<file path="src/rtl/hdmi_pkg.sv">
// Shared timing constants (640x480@60), sync polarities and sequencer state encoding
// for the HDMI output path.
package hdmi_pkg;

    localparam int unsigned H_ACT  = 640;
    localparam int unsigned H_FP   = 16;
    localparam int unsigned H_SYNC = 96;
    localparam int unsigned H_BP   = 48;
    localparam int unsigned V_ACT  = 480;
    localparam int unsigned V_FP   = 10;
    localparam int unsigned V_SYNC = 2;
    localparam int unsigned V_BP   = 33;

    localparam bit HS_POL = 1'b0;
    localparam bit VS_POL = 1'b0;

    localparam logic [23:0] FILL_RGB = 24'h000000;

    typedef enum logic [1:0] {
        StIdle,
        StRun,
        StStop
    } state_e;

endpackage

</file>
<file path="src/rtl/video_pos_counter.sv">
// Horizontal/vertical position counters with active-region and sync-window decode.
module video_pos_counter
    import hdmi_pkg::*;
#(
    parameter int unsigned HAct  = H_ACT,
    parameter int unsigned HFp   = H_FP,
    parameter int unsigned HSync = H_SYNC,
    parameter int unsigned HBp   = H_BP,
    parameter int unsigned VAct  = V_ACT,
    parameter int unsigned VFp   = V_FP,
    parameter int unsigned VSync = V_SYNC,
    parameter int unsigned VBp   = V_BP
) (
    input  logic       clk_i,
    input  logic       rst_ni,
    input  logic       adv_i,
    output logic [9:0] h_o,
    output logic [9:0] v_o,
    output logic       last_o,
    output logic       active_o,
    output logic       hsync_act_o,
    output logic       vsync_act_o
);

    localparam int unsigned HTot = HAct + HFp + HSync + HBp;
    localparam int unsigned VTot = VAct + VFp + VSync + VBp;

    localparam logic [9:0] HLast = 10'(HTot - 1);
    localparam logic [9:0] VLast = 10'(VTot - 1);

    // 11-bit bounds so a sync window ending exactly at 1024 still compares correctly.
    localparam logic [10:0] HActW  = 11'(HAct);
    localparam logic [10:0] HSBeg  = 11'(HAct + HFp);
    localparam logic [10:0] HSEnd  = 11'(HAct + HFp + HSync);
    localparam logic [10:0] VActW  = 11'(VAct);
    localparam logic [10:0] VSBeg  = 11'(VAct + VFp);
    localparam logic [10:0] VSEnd  = 11'(VAct + VFp + VSync);

    logic [9:0]  h_q, h_d, v_q, v_d;
    logic [10:0] h_x, v_x;

    always_comb begin
        h_d = h_q;
        v_d = v_q;
        if (adv_i) begin
            if (h_q == HLast) begin
                h_d = '0;
                v_d = (v_q == VLast) ? '0 : v_q + 10'd1;
            end else begin
                h_d = h_q + 10'd1;
            end
        end
    end

    always_ff @(posedge clk_i) begin
        if (!rst_ni) begin
            h_q <= '0;
            v_q <= '0;
        end else begin
            h_q <= h_d;
            v_q <= v_d;
        end
    end

    assign h_x = {1'b0, h_q};
    assign v_x = {1'b0, v_q};

    assign h_o         = h_q;
    assign v_o         = v_q;
    assign last_o      = (h_q == HLast) && (v_q == VLast);
    assign active_o    = (h_x < HActW) && (v_x < VActW);
    assign hsync_act_o = (h_x >= HSBeg) && (h_x < HSEnd);
    assign vsync_act_o = (v_x >= VSBeg) && (v_x < VSEnd);

endmodule

</file>
<file path="src/rtl/hdmi_video_timing_ctrl.sv">
// Start/stop video timing sequencer with a 2-stage pixel fetch pipeline feeding the
// TMDS encoders; sync, DE and RGB leave through the same two register stages.
module hdmi_video_timing_ctrl
    import hdmi_pkg::*;
#(
    parameter int unsigned HAct    = H_ACT,
    parameter int unsigned HFp     = H_FP,
    parameter int unsigned HSync   = H_SYNC,
    parameter int unsigned HBp     = H_BP,
    parameter int unsigned VAct    = V_ACT,
    parameter int unsigned VFp     = V_FP,
    parameter int unsigned VSync   = V_SYNC,
    parameter int unsigned VBp     = V_BP,
    parameter bit          HsPol   = HS_POL,
    parameter bit          VsPol   = VS_POL,
    parameter logic [23:0] FillRgb = FILL_RGB
) (
    input  logic        pixclk_i,
    input  logic        rst_ni,
    input  logic        en_i,
    input  logic        clr_underflow_i,
    output logic        pix_req_o,
    output logic [9:0]  pix_x_o,
    output logic [9:0]  pix_y_o,
    input  logic        pix_valid_i,
    input  logic [23:0] pix_rgb_i,
    output logic [7:0]  red_o,
    output logic [7:0]  green_o,
    output logic [7:0]  blue_o,
    output logic        de_o,
    output logic        hsync_o,
    output logic        vsync_o,
    output logic        frame_start_o,
    output logic        busy_o,
    output logic        underflow_o
);

    state_e      state_q, state_d;
    logic [9:0]  h, v;
    logic        last, active, hs_act, vs_act, running;
    logic        req1_q, hs1_q, vs1_q, fs1_q;
    logic        de_q, hsync_q, vsync_q, fs_q, uf_q, uf_d;
    logic [23:0] rgb_q, rgb_d;

    assign running = (state_q != StIdle);

    video_pos_counter #(
        .HAct  (HAct),
        .HFp   (HFp),
        .HSync (HSync),
        .HBp   (HBp),
        .VAct  (VAct),
        .VFp   (VFp),
        .VSync (VSync),
        .VBp   (VBp)
    ) u_pos (
        .clk_i       (pixclk_i),
        .rst_ni      (rst_ni),
        .adv_i       (running),
        .h_o         (h),
        .v_o         (v),
        .last_o      (last),
        .active_o    (active),
        .hsync_act_o (hs_act),
        .vsync_act_o (vs_act)
    );

    // Dropping en on the last position of a frame ends the frame right there.
    always_comb begin
        state_d = state_q;
        unique case (state_q)
            StIdle: if (en_i) state_d = StRun;
            StRun:  if (!en_i) state_d = last ? StIdle : StStop;
            StStop: begin
                if (en_i)      state_d = StRun;
                else if (last) state_d = StIdle;
            end
            default: state_d = StIdle;
        endcase
    end

    assign pix_req_o = running & active;
    assign pix_x_o   = pix_req_o ? h : '0;
    assign pix_y_o   = pix_req_o ? v : '0;

    always_comb begin
        rgb_d = '0;
        if (req1_q) rgb_d = pix_valid_i ? pix_rgb_i : FillRgb;
        uf_d = uf_q;
        if (req1_q && !pix_valid_i) uf_d = 1'b1;
        else if (clr_underflow_i)   uf_d = 1'b0;
    end

    always_ff @(posedge pixclk_i) begin
        if (!rst_ni) begin
            state_q <= StIdle;
            req1_q  <= 1'b0;
            hs1_q   <= 1'b0;
            vs1_q   <= 1'b0;
            fs1_q   <= 1'b0;
            de_q    <= 1'b0;
            rgb_q   <= '0;
            hsync_q <= ~HsPol;
            vsync_q <= ~VsPol;
            fs_q    <= 1'b0;
            uf_q    <= 1'b0;
        end else begin
            state_q <= state_d;
            req1_q  <= pix_req_o;
            hs1_q   <= running & hs_act;
            vs1_q   <= running & vs_act;
            fs1_q   <= pix_req_o & (h == '0) & (v == '0);
            de_q    <= req1_q;
            rgb_q   <= rgb_d;
            hsync_q <= hs1_q ? HsPol : ~HsPol;
            vsync_q <= vs1_q ? VsPol : ~VsPol;
            fs_q    <= fs1_q;
            uf_q    <= uf_d;
        end
    end

    assign red_o         = rgb_q[23:16];
    assign green_o       = rgb_q[15:8];
    assign blue_o        = rgb_q[7:0];
    assign de_o          = de_q;
    assign hsync_o       = hsync_q;
    assign vsync_o       = vsync_q;
    assign frame_start_o = fs_q;
    assign busy_o        = running;
    assign underflow_o   = uf_q;

endmodule
</file>
<file path="config.mk">
export PLATFORM = ihp-sg13g2
export DESIGN_NAME = hdmi_video_timing_ctrl
export DESIGN_NICKNAME = d
export VERILOG_FILES = /design/src/rtl/hdmi_pkg.sv /design/src/rtl/video_pos_counter.sv /design/src/rtl/hdmi_video_timing_ctrl.sv
export SDC_FILE = /design/constraint.sdc
export NUM_CORES = 1
export LEC_CHECK = 0
export BUFFER_PORTS_ARGS = -buffer_cell sg13g2_buf_4
export CAP_MARGIN = 10
export CORE_AREA = 25 25 133 109
export CTS_CLUSTER_DIAMETER = 80
export DETAILED_ROUTE_END_ITERATION = 6
export DIE_AREA = 0 0 158 134
export PLACE_DENSITY = 0.83
export REMOVE_ABC_BUFFERS = 1
export SYNTH_ARGS = -nofsm -noshare
export SYNTH_HDL_FRONTEND = slang
export SYNTH_SLANG_ARGS = --single-unit
export TNS_END_PERCENT = 30
</file>
<file path="constraint.sdc">
create_clock -name pixclk_i -period 1.25 [get_ports pixclk_i]
set_input_delay 0.1875 -clock pixclk_i [delete_from_list [all_inputs] [get_ports pixclk_i]]
set_output_delay 0.1875 -clock pixclk_i [all_outputs]
set_load 0.05 [all_outputs]
</file>
Word level (Yosys, flattened, before mapping)
Cells that the tools add are included.

Bits in registers: 55. Bits of input ports: 29. Output and inout port bits: 51. Logic and storage cells: 61.

Add/sub/neg operators: 2. Magnitude comparators: 6. Equal/unequal tests: 7. Mux-type cells: 14. Bitwise gates (word level): 5. Reduce and logical (&&, ||, !) cells: 14.

Operators by type and width (number): $mux 10 (4); $add 10x1->10 const B (2); $eq 10x10->1 const B (2); $logic_not 10->1 (2); $lt 10x10->1 const B (2); $lt 10x9->1 const B (2); $ge 10x10->1 const B (1); $ge 10x9->1 const B (1); $mux 2 (5); $pmux 2 s3 (1); $reduce_and 3->1 (2); $and 1x1->1 (5); $logic_and 1x1->1 (5); $mux 1 (4); $ne 2x2->1 const B (2); $reduce_bool 2->1 (2); $ne 3x3->1 const B (1); $eq 2x1->1 const B (1); $eq 2x2->1 const B (1); $logic_not 2->1 (1); $reduce_and 2->1 (1); $logic_not 1->1 (1).

Logic depth before layout (Yosys ltp)
Gate-level depths: netlist (run 1).

Depth in word-level cells: 5. Mapped depth: 7. Depth with buffers taken out: 6.

By module
A second synthesis (run 1) with hierarchy kept.

Cells, all modules: 235. Area, all modules: 4563.2 um^2.

By module, submodules not included: hdmi_video_timing_ctrl (times used 1, cells an instance 111, area each 2543.8 um^2, sequential area each 1714.6 um^2); video_pos_counter (times used 1, cells an instance 124, area each 2019.4 um^2, sequential area each 979.8 um^2).

Worst setup path after synthesis (run 1)
No wires, ideal clock.

Path type: reg-to-output. From: reg u_pos.h_q[7], in the netlist u_pos.h_o[7]. To: out pix_y_o[0]. Arrival time: 1.128 ns. Data required time: 1.062 ns. Path slack: -0.065 ns. Stages on the path, launching flop included: 6. Buffers on the path: 1. Path through: dfrbpq_1 > o21ai_1 > inv_1 > nor4_1 > buf_1 > and2_1.

Word-level cells in the longest chain between the ends: 4.

RTL lines: from (decl) (RTL line video_pos_counter.sv:39) `logic [9:0] h_q, h_d, v_q, v_d;`; from (signal assigned) (RTL line video_pos_counter.sv:57) `h_q <= '0;`; from (signal assigned) (RTL line video_pos_counter.sv:60) `h_q <= h_d;`; $lt 10x10->1 (RTL line video_pos_counter.sv:71) `assign active_o = (h_x < HActW) && (v_x < VActW);`; $logic_and 1x1->1 (RTL line video_pos_counter.sv:71); $and 1x1->1 (RTL line hdmi_video_timing_ctrl.sv:82) `assign pix_req_o = running & active;`; net pix_req_o (RTL line hdmi_video_timing_ctrl.sv:22) `output logic pix_req_o,`; $mux 10 (RTL line hdmi_video_timing_ctrl.sv:84) `assign pix_y_o = pix_req_o ? v : '0;`; to (decl) (RTL line hdmi_video_timing_ctrl.sv:24) `output logic [9:0] pix_y_o,`.

The timed path passes the listed nets, and every way through them passes these cells.

Worst setup path in the final report (run 1)
From: reg u_pos.h_q[8], in the netlist u_pos.h_o[8]. To: out pix_x_o[6].

Word-level cells in the longest chain between the ends: 4.

RTL lines: $lt 10x10->1 (RTL line video_pos_counter.sv:71); $logic_and 1x1->1 (RTL line video_pos_counter.sv:71); $and 1x1->1 (RTL line hdmi_video_timing_ctrl.sv:82); $mux 10 (RTL line hdmi_video_timing_ctrl.sv:83) `assign pix_x_o = pix_req_o ? h : '0;`; to (decl) (RTL line hdmi_video_timing_ctrl.sv:23) `output logic [9:0] pix_x_o,`.

Every way passes these cells.

==> results of run 1 <==
[state kept, by name (all words and copies together), names as in the netlist]
signal,count
u_pos.v_o,10
vs1_q,1
hsync_o,1
hs1_q,1
state_q,2
u_pos.h_o,10
fs1_q,1
underflow_o,1
de_o,1
req1_q,1
vsync_o,1
rgb_q,24
frame_start_o,1
[what timing repair did]
action | in CTS | in global routing
setup endpoints to repair | 20 | 29
setup buffers | 4 | 0
resized for setup | 22 | 7
pin swaps | 3 | 2
[per-layer routing]
| metal | global-route usage [%] | vias up | wire [µm] |
|---|---|---|---|
| Metal1 | - | 1075 | - |
| Metal2 | 17.3 | 837 | 5810 |
| Metal3 | 8.69 | 42 | 3520 |
| Metal4 | 0 | 0 | 205 |
| Metal5 | 0 | - | 0 |
[synthesized netlist by cell type (5+ instances only)]
library cell | n | share of area (%)
nand2_1 | 10 | 1.7
and2_1 | 54 | 11
inv_1 | 5 | 0.63
nand3_1 | 7 | 1.5
nor2_1 | 21 | 3.5
nor4_1 | 5 | 1.3
xor2_1 | 12 | 4.0
o21ai_1 | 6 | 1.3
dfrbpq_1 | 55 | 62
xnor2_1 | 5 | 1.7
nand4_1 | 7 | 1.8
buf_1 | 10 | 1.7
[worst max-delay path, stage by stage (launching register included)]
cell,delay (ns)
dfrbpq_2,0.19
o21ai_1,0.11
inv_1,0.06
nor4_2,0.11
buf_2,0.15
buf_2,0.10
and2_1,0.11
buf_8,0.10
[metrics by stage]
stage	hold WS, ns	TNS, ns	total power [µW]	setup slack (ns)
after floorplan	0.225	-21.65	2520	-1.02
after global placement	0.229	0	2620	0.0697
after detailed placement	0.249	0	2630	0.0276
after CTS	0.0853	-0.944	3240	-0.0759
after global routing	0.0718	-4.10	3330	-0.203
final	0.0892	-1.50	3230	-0.103
[layout make-up]
| class | instances | area (µm²) |
|---|---|---|
| fill | 364 | 2130 |
| sequential | 55 | 2700 |
| timing repair buffer | 118 | 1600 |
| clock buffer | 9 | 131 |
| tie | 56 | 406 |
| inverter | 5 | 27.2 |
| multi-input combinational | 154 | 1540 |
| clock inverter | 1 | 5.44 |
[kinds of logic (layout without fill, tap and decap cells)]
family                 Yosys count  in the layout
other                            2             56
XOR/XNOR                        17             17
flip-flops                      55             55
buffers and inverters           15            133
AND/OR/NAND/NOR                125            125
AO/OA/AOI/OAI                   12             12
[path summary, 6_finish.rpt]
path,cells past startpoint,endpoint,slack (ns)
setup reg to reg,7,u_pos.v_o[8],-0.05
setup / recovery,7,pix_x_o[6],-0.10
hold reg to reg,1,hsync_o,0.26
hold / removal,2,state_q[1],0.09
[power by group through the flow]
stage	clock (µW)	combinational (µW)	sequential [µW]
after floorplan	0	67.1	2460
after global placement	0	190	2430
after detailed placement	0	192	2430
after CTS	637	203	2400
after global routing	703	228	2400
final	621	210	2400
==> impl_metrics.csv, run 1 <==
group,metric,value,unit
grt,grt_pass1_vias,2079,
grt,grt_pass1_wl,14.3,mm
grt,grt_max_degree,9,
clocking,cts_root_buffer,"buf_4",
drt,dr.pass1.iters,4,
yosys,synth-simple-area-share,26.8,%
yosys,yosysWarnings,1,
place,dp_hpwl,7.79,mm
layout,final_util,75.0,%
drt,vias_per_cell,4.91,
drt,vias,1954,
power_and_ir_drop,p_leak,0.184,µW
worst_setup_path,worstReg2RegStart,"u_pos.h_o[7]",
power_and_ir_drop,p_switching,474,µW
clocking,htree_levels,3,
sta,fanout_violations,0,
drt,wire_per_inst,24.0,µm
outcome,outcome,"complete, but fails checks",
floorplanning,dieArea,21200,µm²
layout,stdcell_area,6400,µm²
drt,finalWirelength,9.54,mm
yosys,synth_comb_area_leader,"simple AND/OR/NAND/NOR gates",
worst_hold_path,hp-class,"in2reg",
sta,setup_violations,23,
yosys,synthesis.instances,226,
power_and_ir_drop,cellPowerDensity,505,nW/µm²
sta,max_slew_margin,89.0,%
clocking,path_clk_slew,0.05,ns
power_and_ir_drop,netSwitchingFraction,14.7,%
worst_setup_path,crit_type,"reg2out",
floorplanning,start_util,50.7,%
clocking,cts_buffers,9,
worst_setup_path,path_max_fanout,5,
floorplanning,die_h,134,µm
yosys,netlist-cell-type-count,26,
floorplanning,fp.coreArea,8530,µm²
clocking,cts_tree,"built",
drt,antenna_left,0,
yosys,synth_xor_area_share,5.70,%
yosys,synth_area,4330,µm²
floorplanning,dieWidth,158,µm
worst_hold_path,worstHoldStart,"en_i",
worst_setup_path,crit_required,1.06,ns
clocking,cts.sinks,55,
clocking,holdBufCountCts,0,
grt,antenna_found_initial,0,
layout,mostFrequentLayoutCell,"buf_4",
power_and_ir_drop,p_int,2760,µW
worst_setup_path,startpoint_type,"flip-flop",
layout,fin_nets,428,
yosys,synth.yosys.seq_area_share,62.3,%
floorplanning,num_rows,21,
drt,drt_iter0_drc,104,
outcome,violations,"negative setup slack",
clocking,clock_latency,0.23,ns
yosys,avgSynthCellArea,19.1,µm²
layout,synthToLayoutAreaGrowth,48.0,%
place,io_buffers,78,
layout,antenna_cells,0,
layout,instances_no_fill,398,
sta,layout_setup_ws,-0.103,ns
yosys,dominantRegCellSynth,"dfrbpq_1",
sta,period_needed,1.35,ns
grt,grt-ovfl-total,0,
place,gp_congestion,0.470,
clocking,clk_path_buf_depth,2,
power_and_ir_drop,vdd_drop_max,0.00838,V
sta,finalCritPeriodShare,108,%
power_and_ir_drop,pwr-share-comb,6.5,%
power_and_ir_drop,pwr-share-clk,19.2,%
worst_setup_path,critPathArrivalTime,1.17,ns
layout,drive_gt1_share,26.1,%
place,postPlaceCellArea,6050,µm²
yosys,ys_ff_latch,55,
grt,grt_use_total,6.26,%
sta,rsz0062_at_grt,"yes",
floorplanning,ios,80,
flow_run,maxCapViolCount,0,
drt,drc_errors,0,
sta,skew,0.00630,ns
floorplanning,taps,0,
sta,worstMarginPinSlew,0.276,ns
worst_setup_path,cp-startpoint,"u_pos.h_o[8]",
layout,final_cell_mix,"buf_4 (71), tiehi (55), and2_1 (52), dfrbpq_1 (52), buf_1 (32)",
sta,timing.fmax,0.739,GHz
sta,finalMaxSlewViolations,0,
place,dpl.cell_count,384,
worst_setup_path,worstSetupEndpointType,"primary output",
sta,hold_viol_final,0,
yosys,synth_compound_area_share,2.60,%
power_and_ir_drop,power_frac_seq,74.3,%
yosys,synthMuxAreaShare,0,%
No activity file was read; power rests on OpenSTA's default activity.
==> inputs of run 2 (changes only) <==
--- a/config.mk
+++ b/config.mk
@@ -13,6 +13,7 @@
 export DIE_AREA = 0 0 158 134
 export PLACE_DENSITY = 0.83
 export REMOVE_ABC_BUFFERS = 1
+export SETUP_SLACK_MARGIN = 0.3
 export SYNTH_ARGS = -nofsm -noshare
 export SYNTH_HDL_FRONTEND = slang
 export SYNTH_SLANG_ARGS = --single-unit
==> run 2 against run 1 <==
The flow still finishes with violations (negative setup slack); hold slack better by 0.0019 ns; largest cell class unchanged; first-iteration DRC count is 0.96% lower; register-to-register slack hardly changed; flip-flop and latch count stayed put; sequential power hardly changed.
==> impl_metrics.csv, run 2 (synthesis results as in run 1) <==
group,metric,value,unit
outcome,outcome,"complete, but fails checks",
outcome,violations,"negative setup slack",
grt,use_metal2,17.3,%
floorplanning,ios,80,
worst_setup_path,path_max_fanout,5,
clocking,cts.sinks,55,
place,io_buffers,78,
floorplanning,start_util,50.7,%
floorplanning,taps,0,
place,dp_hpwl,7.79,mm
floorplanning,fp.coreArea,8530,µm²
worst_setup_path,crit_type,"reg2out",
sta,hold_viol_final,0,
grt,antenna_found_initial,0,
sta,fanout_violations,0,
flow_run,maxCapViolCount,0,
sta,skew,0.00629,ns
sta,layout_setup_ws,-0.131,ns
sta,max_slew_margin,88.9,%
floorplanning,dieArea,21200,µm²
clocking,htree_levels,3,
power_and_ir_drop,p_total,3240,µW
power_and_ir_drop,cellPowerDensity,503,nW/µm²
worst_hold_path,hp-class,"in2reg",
clocking,clk_path_buf_depth,2,
sta,rsz0062_at_grt,"yes",
grt,metal4_usage,0,%
layout,fillers,351,
drt,antenna_left,0,
sta,worstMarginPinSlew,0.278,ns
layout,final_cell_mix,"buf_4 (71), tiehi (55), and2_1 (54), dfrbpq_1 (52), buf_1 (30)",
power_and_ir_drop,p_leak,0.185,µW
sta,setup_violations,25,
sta,tns,-2.07,ns
clocking,cts_tree,"built",
grt,grt_pass1_wl,14.4,mm
drt,wire_per_inst,24.1,µm
clocking,clock_latency,0.23,ns
layout,synthToLayoutAreaGrowth,49.1,%
clocking,path_clk_slew,0.05,ns
drt,drc_errors,0,
drt,finalWirelength,9.61,mm
sta,timing.fmax,0.724,GHz
floorplanning,num_rows,21,
drt,drt_iter0_drc,103,
grt,metal3_usage,8.78,%
floorplanning,dieWidth,158,µm
layout,antenna_cells,0,
grt,grt-busiest-layer,"Metal2",
worst_setup_path,worstSetupEndpointType,"primary output",
floorplanning,die_h,134,µm
clocking,cts_buffers,9,
worst_setup_path,critPathArrivalTime,1.19,ns
drt,vias_per_cell,4.98,
grt,grt-ovfl-total,0,
drt,vias,1982,
grt,grt_max_degree,9,
place,gp_congestion,0.470,
worst_setup_path,crit_required,1.06,ns
layout,mostFrequentLayoutCell,"buf_4",
layout,regMostFlops,"rgb_q",
clocking,cts_root_buffer,"buf_4",
grt,grt_pass1_vias,2099,
grt,grt_use_total,6.29,%
sta,period_needed,1.38,ns
layout,drive_gt1_share,26.4,%
drt,dr.pass1.iters,4,
worst_setup_path,startpoint_type,"flip-flop",
sta,finalCritPeriodShare,110,%
power_and_ir_drop,vdd_drop_max,0.00839,V
sta,finalMaxSlewViolations,0,
clocking,holdBufCountCts,0,
layout,largest_register_ffs,24,
layout,fin_nets,428,
## run 2: critical path: stages, from the launching register on
cell and delay (ns):
dfrbpq_2 0.19, o21ai_1 0.12, inv_1 0.06, nor4_2 0.12, buf_4 0.16, buf_1 0.08, and2_1 0.12, buf_8 0.10
## run 2: repair_timing
item,4_1_cts,5_1_grt
resized for setup,31,4
pin swaps,12,3
setup buffers,4,0
gates cloned,0,0
setup endpoints to repair,43,44
## run 2: through the flow
| step | util, % | cells | hold WS, ns | setup WS (ns) | cell area, µm² |
|---|---|---|---|---|---|
| 2_1_floorplan | - | 270 | 0.225 | -1.02 | 4650 |
| 3_5_place_dp | 70.8 | 384 | 0.249 | 0.0276 | 6050 |
| 6_report | 75.6 | 398 | 0.0912 | -0.131 | 6450 |
| 3_3_place_gp | 70.8 | 384 | 0.229 | 0.0697 | 6050 |
| 5_1_grt | 75.6 | 398 | 0.0719 | -0.205 | 6450 |
| 4_1_cts | 75.2 | 398 | 0.0853 | -0.0759 | 6420 |
## run 2: routing by layer
metal,vias up,wire length (µm)
Metal5,-,0
Metal4,0,151
Metal3,48,3580
Metal2,860,5870
Metal1,1074,-
## run 2: final timing paths
check,startpoint,end,slack [ns],depth (start not counted)
max,u_pos.h_o[8],pix_x_o[8],-0.13,7
min,en_i,state_q[1],0.09,2
max reg2reg,u_pos.h_o[7],u_pos.v_o[8],-0.05,7
min reg2reg,hs1_q,hsync_o,0.26,1
## run 2: layout make-up
| cell class | instances | area [µm²] | area share [%] |
|---|---|---|---|
| inverters | 5 | 27.2 | 0.422 |
| multi-input cells | 154 | 1540 | 23.8 |
| flip-flops and latches | 55 | 2700 | 41.9 |
| tie cells | 56 | 406 | 6.30 |
| clock buffers | 9 | 131 | 2.03 |
| clock inverters | 1 | 5.44 | 0.0844 |
| repair buffers | 118 | 1640 | 25.5 |
## run 2: report_power, final
part / switching [µW] / internal, µW / total (µW)
clock network: 355 / 268 / 623
logic: 115 / 104 / 219
registers: 7.30 / 2390 / 2400
==> inputs of run 3 (changes only) <==
--- a/config.mk
+++ b/config.mk
@@ -7,11 +7,11 @@
 export LEC_CHECK = 0
 export BUFFER_PORTS_ARGS = -buffer_cell sg13g2_buf_4
 export CAP_MARGIN = 10
-export CORE_AREA = 25 25 133 109
+export CORE_AREA = 25 25 104 138
 export CTS_CLUSTER_DIAMETER = 80
 export DETAILED_ROUTE_END_ITERATION = 6
-export DIE_AREA = 0 0 158 134
-export PLACE_DENSITY = 0.83
+export DIE_AREA = 0 0 129 163
+export PLACE_DENSITY = 0.84
 export REMOVE_ABC_BUFFERS = 1
 export SETUP_SLACK_MARGIN = 0.3
 export SYNTH_ARGS = -nofsm -noshare
==> run 3 against run 2 <==
The run still ends with negative setup slack unresolved; clock skew rose by 0.0011 ns; flip-flop and latch count did not move; clock-buffer cell count did not move; die area fell by 0.68%; final cell count rose by 1.5%; hold slack barely moved; global-route usage rose by 0.26 points; register-to-register slack got worse by 0.02 ns; sequential share of layout area fell by 1.2 points; maximum frequency rose by 3.7%; routed wire length rose by 4.2%; clock power fell by 1%; largest power group unchanged; highest routed layer unchanged.
==> impl_metrics.csv, run 3 (synthesis results as in run 1) <==
group,metric,value,unit
outcome,outcome,"complete, but fails checks",
outcome,violations,"negative setup slack",
layout,mostFrequentLayoutCell,"buf_4",
drt,drt_iter0_drc,162,
place,dp_hpwl,7.80,mm
clocking,cts_tree,"built",
floorplanning,die_h,163,µm
sta,layout_setup_ws,-0.0815,ns
layout,drive_gt1_share,29.5,%
place,gp_congestion,0.536,
clocking,cts_root_buffer,"buf_4",
worst_setup_path,worstSetupEndpointType,"primary output",
clocking,htree_levels,3,
power_and_ir_drop,cellPowerDensity,491,nW/µm²
layout,synthToLayoutAreaGrowth,53.5,%
worst_setup_path,startpoint_type,"flip-flop",
layout,multi_input_area,1570,µm²
sta,timing.fmax,0.751,GHz
floorplanning,start_util,50.5,%
drt,vias,2022,
place,io_buffers,78,
layout,antenna_cells,0,
drt,drc_errors,0,
layout,regMostFlops,"rgb_q",
drt,wire_per_inst,24.8,µm
sta,tns,-1.33,ns
flow_run,maxCapViolCount,0,
clocking,cts_buffers,9,
grt,grt_use_total,6.54,%
place,dpl.cell_count,385,
layout,fin_nets,434,
drt,antenna_left,0,
layout,area.sequential,2700,µm²
clocking,path_clk_slew,0.05,ns
clocking,clock_latency,0.23,ns
grt,grt_pass1_vias,2052,
floorplanning,ios,80,
clocking,holdBufCountCts,0,
worst_setup_path,crit_required,1.06,ns
clocking,cts.sinks,55,
place,pre_cts_ws,0.0913,ns
layout,largest_register_ffs,24,
place,postPlaceCellArea,6070,µm²
layout,stdcell_area,6640,µm²
sta,period_needed,1.33,ns
floorplanning,taps,0,
layout,final_cell_mix,"buf_4 (72), tiehi (55), and2_1 (51), dfrbpq_1 (51), buf_1 (32)",
power_and_ir_drop,p_leak,0.182,µW
sta,max_slew_margin,91.6,%
clocking,clk_path_buf_depth,2,
drt,vias_per_cell,5.00,
layout,fillers,334,
drt,dr.pass1.iters,4,
worst_hold_path,hp-class,"in2reg",
power_and_ir_drop,vdd_drop_max,0.00729,V
worst_setup_path,crit_type,"reg2out",
sta,rsz0062_at_grt,"yes",
sta,skew,0.00738,ns
sta,setup_violations,22,
sta,worstMarginPinSlew,0.211,ns
sta,finalCritPeriodShare,107,%
floorplanning,fp.coreArea,8580,µm²
worst_setup_path,path_max_fanout,6,
layout,instances_no_fill,404,
worst_setup_path,critPathArrivalTime,1.14,ns
drt,finalWirelength,10.0,mm
grt,grt_max_degree,9,
sta,fanout_violations,0,
floorplanning,num_rows,29,
grt,antenna_found_initial,0,
grt,grt-ovfl-total,0,
grt,grt_pass1_wl,14.8,mm
floorplanning,dieWidth,129,µm
sta,hold_viol_final,0,
floorplanning,dieArea,21000,µm²
sta,finalMaxSlewViolations,0,
run 3: cell count changes in the layout (fill, tap and decap cells not counted), moves of 2 or more:
| cell | before | now |
|---|---|---|
| and2_1 | 54 | 51 |
| and2_2 | 0 | 3 |
| buf_1 | 30 | 32 |
| buf_16 | 0 | 2 |
run 3: path summary, 6_finish.rpt:
check / slack, ns / from / cells after the start / endpoint
worst min register to register: 0.24 / vs1_q / 1 / vsync_o
worst max-delay path: -0.08 / u_pos.h_o[7] / 7 / pix_y_o[5]
worst max register to register: -0.07 / u_pos.h_o[7] / 8 / u_pos.v_o[6]
worst min-delay path: 0.09 / en_i / 2 / state_q[1]
run 3: layout make-up:
cell class / count / area share (%)
flip-flops and latches: 55 / 40.7
repair buffers: 124 / 26.9
multi-input cells: 154 / 23.6
tie cells: 56 / 6.12
clock buffers: 9 / 1.97
inverters: 5 / 0.601
clock inverters: 1 / 0.0820
run 3: power breakdown:
group / switching (µW) / internal, µW
Sequential: 7.45 / 2390
Clock: 347 / 268
Combinational: 124 / 119
run 3: worst max-delay path: stages (launching register included):
cell	delay, ns
dfrbpq_2	0.19
o21ai_1	0.09
inv_1	0.06
nor4_2	0.11
buf_4	0.15
buf_2	0.09
and2_1	0.11
buf_8	0.10
run 3: what timing repair did:
item | CTS | global route
setup buffers | 3 | 6
cloned | 0 | 0
setup endpoints to repair | 43 | 40
resized for setup | 31 | 21
pin swaps | 23 | 14
run 3: per-layer routing:
layer | vias to the layer above | track usage (%) | wire (µm)
Metal1 | 1089 | - | -
Metal5 | - | 0 | 0
Metal3 | 46 | 9.97 | 4300
Metal4 | 0 | 0.0880 | 227
Metal2 | 887 | 16.8 | 5490
run 3: per-stage QoR:
step           hold slack [ns]  total power (µW)  util (%)
3_5_place_dp             0.234              2630      70.7
6_report                0.0915              3260      77.4
3_3_place_gp             0.232              2630      70.7
2_1_floorplan            0.225              2520         -
4_1_cts                 0.0840              3250      74.8
5_1_grt                 0.0684              3360      77.4
